<file path="config.mk">
export PLATFORM = ihp-sg13g2
export DESIGN_NAME = odd_parity_checker_fsm
export DESIGN_NICKNAME = d
export VERILOG_FILES = /design/src/rtl/odd_parity_checker_fsm.sv
export SDC_FILE = /design/constraint.sdc
export NUM_CORES = 1
export LEC_CHECK = 0
export BUFFER_PORTS_ARGS = -buffer_cell sg13g2_buf_2
export CAP_MARGIN = 20
export CORE_MARGIN = 20
export CORE_UTILIZATION = 54
export CTS_CLUSTER_DIAMETER = 200
export DETAILED_ROUTE_END_ITERATION = 8
export PLACE_DENSITY = 0.86
export SLEW_MARGIN = 15
export SYNTH_ARGS = -nofsm -noshare
export SYNTH_HDL_FRONTEND = slang
export SYNTH_SLANG_ARGS = --single-unit
</file>
<file path="constraint.sdc">
create_clock -name clk -period 0.9 [get_ports clk]
set_input_delay 0.18 -clock clk [delete_from_list [all_inputs] [get_ports clk]]
set_output_delay 0.18 -clock clk [all_outputs]
set_load 0.01 [all_outputs]
</file>
<file path="src/rtl/odd_parity_checker_fsm.sv">
// Serial odd-parity frame receiver: DATA_W data bits LSB first, then one parity bit.
// Define ODD_PARITY_ERR_CNT_EN to build the saturating parity-error frame counter.
module odd_parity_checker_fsm #(
   parameter int DATA_W = 8
) (
   input  logic              clk,
   input  logic              rst,
   input  logic              load,
   input  logic              valid,
   input  logic              din,
   output logic [DATA_W-1:0] data_out,
   output logic              frame_done,
   output logic              parity_err,
   output logic              busy,
   output logic [7:0]        err_cnt
);

   localparam int CNT_W = $clog2(DATA_W);

   typedef enum logic [1:0] {
      IDLE   = 2'd0,
      DATA   = 2'd1,
      PARITY = 2'd2
   } state_t;

   state_t             state_reg, state_next;
   logic [CNT_W-1:0]   cnt_reg, cnt_next;
   logic [DATA_W-1:0]  shift_reg, shift_next;
   logic [DATA_W-1:0]  data_reg, data_next;
   logic               par_reg, par_next;
   logic               done_reg, done_next;
   logic               perr_reg, perr_next;
   logic               accept;

   // A data bit is taken only in DATA; load overrides any bit offered alongside it.
   assign accept = (state_reg == DATA) && valid && !load;

   // Each shift-register bit loads din only when the counter points at it.
   genvar gi;
   generate
      for (gi = 0; gi < DATA_W; gi++) begin : g_shift
         assign shift_next[gi] = load ? 1'b0 :
                                 (accept && (cnt_reg == CNT_W'(gi))) ? din :
                                 shift_reg[gi];
      end
   endgenerate

   always_ff @(posedge clk or negedge rst) begin
      if (!rst) begin
         state_reg <= IDLE;
         cnt_reg   <= '0;
         shift_reg <= '0;
         data_reg  <= '0;
         par_reg   <= 1'b0;
         done_reg  <= 1'b0;
         perr_reg  <= 1'b0;
      end else begin
         state_reg <= state_next;
         cnt_reg   <= cnt_next;
         shift_reg <= shift_next;
         data_reg  <= data_next;
         par_reg   <= par_next;
         done_reg  <= done_next;
         perr_reg  <= perr_next;
      end
   end

   always_comb begin
      state_next = state_reg;
      cnt_next   = cnt_reg;
      par_next   = par_reg;
      data_next  = data_reg;
      perr_next  = perr_reg;
      done_next  = 1'b0;
      if (load) begin
         state_next = DATA;
         cnt_next   = '0;
         par_next   = 1'b0;
      end else begin
         case (state_reg)
            IDLE: begin
               state_next = IDLE;
            end
            DATA: begin
               if (valid) begin
                  par_next = par_reg ^ din;
                  if (cnt_reg == CNT_W'(DATA_W - 1)) begin
                     cnt_next   = '0;
                     state_next = PARITY;
                  end else begin
                     cnt_next = cnt_reg + CNT_W'(1);
                  end
               end
            end
            PARITY: begin
               if (valid) begin
                  data_next  = shift_reg;
                  // Even total ones count over data plus parity is an error.
                  perr_next  = ~(par_reg ^ din);
                  done_next  = 1'b1;
                  state_next = IDLE;
               end
            end
            default: begin
               state_next = IDLE;
            end
         endcase
      end
   end

   assign data_out   = data_reg;
   assign frame_done = done_reg;
   assign parity_err = perr_reg;
   assign busy       = (state_reg != IDLE);

`ifdef ODD_PARITY_ERR_CNT_EN
   logic [7:0] err_cnt_reg;

   always_ff @(posedge clk or negedge rst) begin
      if (!rst) begin
         err_cnt_reg <= 8'h00;
      end else if (done_next && perr_next && (err_cnt_reg != 8'hFF)) begin
         err_cnt_reg <= err_cnt_reg + 8'h01;
      end
   end

   assign err_cnt = err_cnt_reg;
`else
   assign err_cnt = 8'h00;
`endif

endmodule
</file>
==> flow_metrics.tcl, run 1 <==
set metrics [dict create \
    run_status "complete, no violations" \
    drive_above_1_share_pct 27.3 \
    x_dimension_of_the_die_um 102 \
    timing.slew.headroom_pct 90.9 \
    layout.core_utilization_pct 68.0 \
    fp-row-count 15 \
    chipHeight_um 102 \
    drc 0 \
    fp.coreArea_um2 3510 \
    min_period_over_period_pct 97.8 \
    gp_congestion 0.507 \
    ff2ff_path_depth 5 \
    clockRootBuffer "sg13g2_buf_2" \
    route.detailed.wl_per_inst_um 25.9 \
    io_pins 24 \
    postSynthCellCount 102 \
    hold_path_depth 2 \
    metal4_wirelength_um 82 \
    numClockSinks 24 \
    route.metal3.wl_um 1530 \
    detail_route.iter0.violations 43 \
    min_from "load" \
    worst_setup_path_start_kind "flop" \
    post_synth.cell_area_avg_um2 20.4 \
    timing.hold.worst.class "in2reg" \
    worst_slew_pin_slew_ns 0.228 \
    dominantRegCellSynth "sg13g2_dfrbpq_1" \
    cts-root-to-sink-buffers 2 \
    number_of_vias_after_detailed_routing 784 \
    die_ar_um2 10400 \
    clock_latency_ns 0.20 \
    power_mw 1.89 \
    regToRegEndpoint "data_out[5]" \
    drv_cap 0 \
    holdBufCountCts 0 \
    synth_sequential_area_ratio_pct 56.4 \
    htree_levels 2 \
    number_of_pins_exceeding_their_max_slew_limit_in_the_final_report 0 \
    synth_comb_area_leader "simple AND/OR/NAND/NOR gates" \
    leakagePower_nw 83.6 \
    overall_fraction_of_global_route_tracks_in_use_pct 4.67 \
    fin_worst_skew_ns 0.0107 \
    post_synth_mux_area_share_pct 14.8 \
    start_util_pct 59.4 \
    layout.filler_cells 165 \
    timing.critical_path.from "state_reg[0]" \
    clkTransAtPathRegs_ns 0.07 \
    ff2ff_setup_slack_ns 0.02 \
    setup_violations_final 0 \
    compound_gate_portion_of_the_synthesized_area_pct 3.66 \
    hold-worst-slack_ns 0.127 \
    grt_antenna_before_repair 0 \
    ys_warn_count 1 \
    clock_tree_from_tritoncts "done" \
    synth_cell_types 23 \
    worst-setup-path-type "reg2reg" \
    sequential_cell_area_um2 1180 \
    timing.final.crit_period_ns 0.880 \
    setup.worst_path.end "data_out[5]" \
    cp.arrival_ns 0.96 \
    antenna_violating_nets_remaining 0 \
    layout.nets 139 \
    synth_xor_xnor_area_share_pct 1.39 \
    port_buffers 15 \
    worst-path-max-fanout 8 \
    cts-buffers-inserted 5 \
    wl_metal2_um 1810 \
    detail_route.wirelength_um 3420 \
    final.setup.tns_ns 0 \
    grt_start_max_net_pins 9 \
    postSynthRegisterBits 24 \
    end_kind "flop" \
    critical_path_required_ns 0.98 \
    ir_worst_vdd_mv 4.00 \
    post-dp-hpwl_um 2570 \
    achievable-frequency_ghz 1.14 \
    floorplan.tapcells 0 \
    first_global_vias 818 \
    top_layer "Metal4" \
    hold_viol_final 0 \
    synth_simple_gate_area_share_pct 14.9 \
    max_fanout_violation_count 0 \
    drtPass1Iterations 4 \
    power_density_nw_per_um2 793 \
    worstReg2RegStart "state_reg[0]" \
    multi_input_logic_area_um2 764 \
    area_growth_syn_to_layout_pct 14.5 \
    overflow 0 \
    grt_setup_unrepaired "true" \
    global_route_wire_length_before_repair_um 5200 \
    via_per_inst 5.94 \
    synthesized_cell_area_um2 2080 \
    diodes 0 \
]
[stage by stage]
stage,area [um^2],setup WS (ns),instances
global route,2390,-0.0628,132
CTS,2310,0.00924,130
detailed placement,2250,-0.0488,125
floorplan,2140,0.0848,109
global placement,2250,0.0149,125
finish,2390,0.0202,132
[cells in the mapped netlist, types with 2 or more instances]
cell type / instances / area share (%)
sg13g2_buf_8: 2 / 2.3
sg13g2_buf_1: 9 / 3.1
sg13g2_nand3b_1: 2 / 1.2
sg13g2_nand4_1: 4 / 2.1
sg13g2_a21oi_1: 4 / 1.7
sg13g2_dfrbpq_1: 24 / 56
sg13g2_mux2_1: 17 / 15
sg13g2_nor2b_1: 11 / 4.8
sg13g2_nor2_1: 2 / 0.70
sg13g2_inv_1: 5 / 1.3
sg13g2_buf_4: 2 / 1.4
sg13g2_o21ai_1: 3 / 1.3
sg13g2_or2_1: 2 / 0.87
sg13g2_xnor2_1: 2 / 1.4
sg13g2_or3_1: 2 / 1.2
sg13g2_nand2b_1: 2 / 0.87
sg13g2_nor4_1: 3 / 1.6
[report_power, final]
| part | total (mW) | switching, mW | internal [mW] |
|---|---|---|---|
| clock | 0.325 | 0.214 | 0.111 |
| sequential | 1.46 | 0.0142 | 1.45 |
| combinational | 0.106 | 0.0632 | 0.0427 |
[cells in the final DEF (no fill, tap or decap), types with 4 or more instances in the layout]
cell and count:
sg13g2_dfrbpq_2 4, sg13g2_tielo 8, sg13g2_inv_1 5, sg13g2_buf_1 11, sg13g2_nand4_1 4, sg13g2_mux2_1 17, sg13g2_dfrbpq_1 20, sg13g2_buf_2 22
sg13g2_nor2b_1 9, sg13g2_a21oi_1 4
[worst max-delay path, stage by stage (launching register included)]
cell and delay [ns]:
sg13g2_dfrbpq_2 0.22, sg13g2_buf_8 0.08, sg13g2_nor2b_2 0.06, sg13g2_nand3b_1 0.14
sg13g2_buf_8 0.13, sg13g2_mux2_1 0.13
[what timing repair did]
item                                   in CTS  in global routing
pin swaps                                   2                  1
setup endpoints to repair                   3                 20
setup buffers                               0                  2
gates cloned                                0                  0
endpoints found under the hold margin       0                  0
resized for setup                           3                 12
[per-layer routing]
layer   global-route usage (%)  vias to the layer above
Metal5                       0                        -
Metal4                       0                        0
Metal3                    7.90                       17
Metal2                    11.2                      359
Metal1                       -                      408
[worst min-delay path by stage]
stage | slack [ns] | end
final | 0.13 | par_reg
after global routing | 0.11 | par_reg
after CTS | 0.13 | par_reg
after detailed placement | 0.30 | data_out[7]
after global placement | 0.30 | data_out[3]
after floorplan | 0.28 | cnt_reg[0]
[kinds of logic (layout without fill, tap and decap cells)]
family,Yosys count,count (layout)
and+or+nand+nor,31,31
DFF,24,24
other,1,8
xor gates and xnor gates,2,2
buffers and inverters,19,42
AOI/OAI and AO/OA,8,8
muxes,17,17
[cell type report]
type	instances	area share, %
clock buffer	5	1.90
inverter	5	1.14
multi-input combinational	58	32.0
sequential	24	49.5
tie	8	2.43
timing repair buffer	32	13.0
No activity file was read; power rests on OpenSTA's default activity.
==> run 2, diff against run 1 <==
--- a/config.mk
+++ b/config.mk
@@ -7,11 +7,15 @@
 export LEC_CHECK = 0
 export BUFFER_PORTS_ARGS = -buffer_cell sg13g2_buf_2
 export CAP_MARGIN = 20
+export CELL_PAD_IN_SITES_DETAIL_PLACEMENT = 2
+export CELL_PAD_IN_SITES_GLOBAL_PLACEMENT = 2
+export CORE_ASPECT_RATIO = 0.7
 export CORE_MARGIN = 20
-export CORE_UTILIZATION = 54
+export CORE_UTILIZATION = 37
 export CTS_CLUSTER_DIAMETER = 200
 export DETAILED_ROUTE_END_ITERATION = 8
-export PLACE_DENSITY = 0.86
+export GPL_TIMING_DRIVEN = 0
+export PLACE_DENSITY = 0.85
 export SLEW_MARGIN = 15
 export SYNTH_ARGS = -nofsm -noshare
 export SYNTH_HDL_FRONTEND = slang
==> run 2 against run 1 <==
Against the previous run:
- the run now ends with setup timing unresolved
- non-clock buffer count increased by 18
- final cell count is 14% higher
- count of clock-buffer cells in the layout stayed put
- critical path depth increased by 1
- sequential cell count unchanged
- via count rose by 6.6%
- routed wire length increased by 26%
- cell area increased by 9.1%
- largest cell class unchanged
- largest power group unchanged
==> flow_metrics.tcl, run 2 (synthesis results as in run 1) <==
set metrics [dict create \
    run_status "complete, but fails checks" \
    failed_checks "setup timing" \
    ff2ff_path_depth 6 \
    cpMaxStageDelayCell "sg13g2_dfrbpq_2" \
    floorplan.tapcells 0 \
    cts-buffers-inserted 5 \
    layout.nets 157 \
    clock_latency_ns 0.19 \
    critical_path_required_ns 0.98 \
    drv_cap 0 \
    multi_input_logic_area_um2 760 \
    worst_setup_path_start_kind "flop" \
    post-dp-hpwl_um 3040 \
    number_of_vias_after_detailed_routing 836 \
    worstReg2RegStart "state_reg[0]" \
    overflow 0 \
    grt_start_max_net_pins 9 \
    drive_above_1_share_pct 26.0 \
    grt_setup_unrepaired "true" \
    timing.final.crit_period_ns 0.977 \
    numClockSinks 24 \
    timing.critical_path.slowest_cell_delay_ns 0.21 \
    setup_ws_ns -0.0766 \
    number_of_pins_exceeding_their_max_slew_limit_in_the_final_report 0 \
    x_dimension_of_the_die_um 130 \
    placed_cells_incl_taps 132 \
    hold_viol_final 0 \
    cts-root-to-sink-buffers 2 \
    detail_route.iter0.violations 28 \
    end_kind "flop" \
    worst-setup-path-type "reg2reg" \
    fp.coreArea_um2 5060 \
    regToRegEndpoint "shift_reg[0]" \
    timing.hold.worst.class "in2reg" \
    min_from "valid" \
    port_buffers 14 \
    fp-row-count 15 \
    clkTransAtPathRegs_ns 0.05 \
    clockRootBuffer "sg13g2_buf_4" \
    gp_congestion 0.497 \
    worst_slew_pin_slew_ns 0.253 \
    sequential_cell_area_um2 1180 \
    die_ar_um2 13300 \
    timing.critical_path.cells "nand3b_1, buf_4, buf_8, buf_1, nor4_2, mux2_1" \
    critical_path_buf_inv_count 3 \
    io_pins 24 \
    min_period_over_period_pct 109 \
    ir_worst_vdd_mv 7.31 \
    diodes 0 \
    chipHeight_um 103 \
    overall_fraction_of_global_route_tracks_in_use_pct 4.41 \
    timing.critical_path.from "state_reg[0]" \
    ff2ff_setup_slack_ns -0.08 \
    clock_tree_from_tritoncts "done" \
    detail_route.wirelength_um 4330 \
    layout.filler_cells 313 \
    max_fanout_violation_count 0 \
    fin_worst_skew_ns 0.00550 \
    worst-path-max-fanout 4 \
    cp.arrival_ns 1.05 \
    start_util_pct 41.2 \
    setup_violations_final 15 \
    htree_levels 2 \
    hold_path_depth 3 \
    layout.core_utilization_pct 51.5 \
    route.detailed.wl_per_inst_um 28.8 \
    power_density_nw_per_um2 790 \
    fin_cells 150 \
    via_per_inst 5.57 \
    cpLargestDelayFamily "buffers and inverters" \
    most_common_cell_after_layout_fill_and_taps_aside "sg13g2_buf_1" \
    first_global_vias 952 \
    holdBufCountCts 0 \
    global_route_wire_length_before_repair_um 6420 \
    holdPathEnd "cnt_reg[1]" \
    drc 0 \
    area_growth_syn_to_layout_pct 25.0 \
    leakagePower_nw 165 \
    grt_antenna_before_repair 0 \
    achievable-frequency_ghz 1.02 \
    timing.slew.headroom_pct 89.9 \
    antenna_violating_nets_remaining 0 \
    most-common-layout-cells "sg13g2_buf_1 (25), sg13g2_dfrbpq_1 (20), sg13g2_buf_2 (18), sg13g2_mux2_1 (17), sg13g2_nor2b_1 (10)" \
    drtPass1Iterations 4 \
]
## run 2: changes by cell type in the layout (fill, tap and decap cells not counted)
cell	previous run	this run
sg13g2_buf_1	11	25
sg13g2_buf_16	0	1
sg13g2_buf_2	22	18
sg13g2_buf_4	2	8
sg13g2_buf_8	2	3
sg13g2_nor2b_1	9	10
sg13g2_nor2b_2	2	1
## run 2: layout make-up
type / instances / area share [%]
tie cells: 8 / 2.23
clock buffers: 5 / 2.79
multi-input cells: 58 / 29.2
flip-flops and latches: 24 / 45.4
inverters: 5 / 1.04
repair buffers: 37 / 14.5
plain buffers: 13 / 4.87
## run 2: metrics by stage
stage	setup slack [ns]	power [mW]	hold WS [ns]	cell area, um^2	TNS, ns
after floorplan	0.0848	1.56	0.277	2140	0
after global placement	-0.106	1.59	0.302	2260	-0.215
after detailed placement	-0.304	1.60	0.308	2330	-2.22
after CTS	-0.0641	2.06	0.241	2550	-0.410
after global routing	-0.117	2.14	0.250	2610	-1.37
final	-0.0766	2.06	0.252	2610	-0.617
## run 2: report_power, final
group | switching (mW) | internal, mW
sequential | 0.0130 | 1.46
clock | 0.229 | 0.205
combinational | 0.0783 | 0.0765
## run 2: worst max path at each step
stage / endpoint / slack (ns) / cells after the start
detailed placement: shift_reg[1] / -0.30 / 6
finish: shift_reg[0] / -0.08 / 6
CTS: shift_reg[1] / -0.06 / 5
floorplan: shift_reg[0] / 0.08 / 4
global route: shift_reg[3] / -0.12 / 6
global placement: shift_reg[1] / -0.11 / 5
## run 2: metal layers
layer   GRT usage, %  wire length [um]  share of wire, %  vias up
Metal3          7.49              2000                46        4
Metal4             0                29              0.67        0
Metal1             -                 -                 -      446
Metal5             0                 0                 0        -
Metal2          10.5              2290                53      386
## run 2: what timing repair did
| item | CTS | global route |
|---|---|---|
| endpoints found under the setup margin | 18 | 22 |
| pin swaps | 3 | 7 |
| setup buffers | 10 | 4 |
| resized for setup | 15 | 7 |
## run 2: tightest hold or removal path: cells and delay by family
| family | cells | cell delay [ns] |
|---|---|---|
| AOI/OAI and AO/OA | 1 | 0.06 |
| and+or+nand+nor | 1 | 0.07 |
| buffers and inverters | 1 | 0.10 |
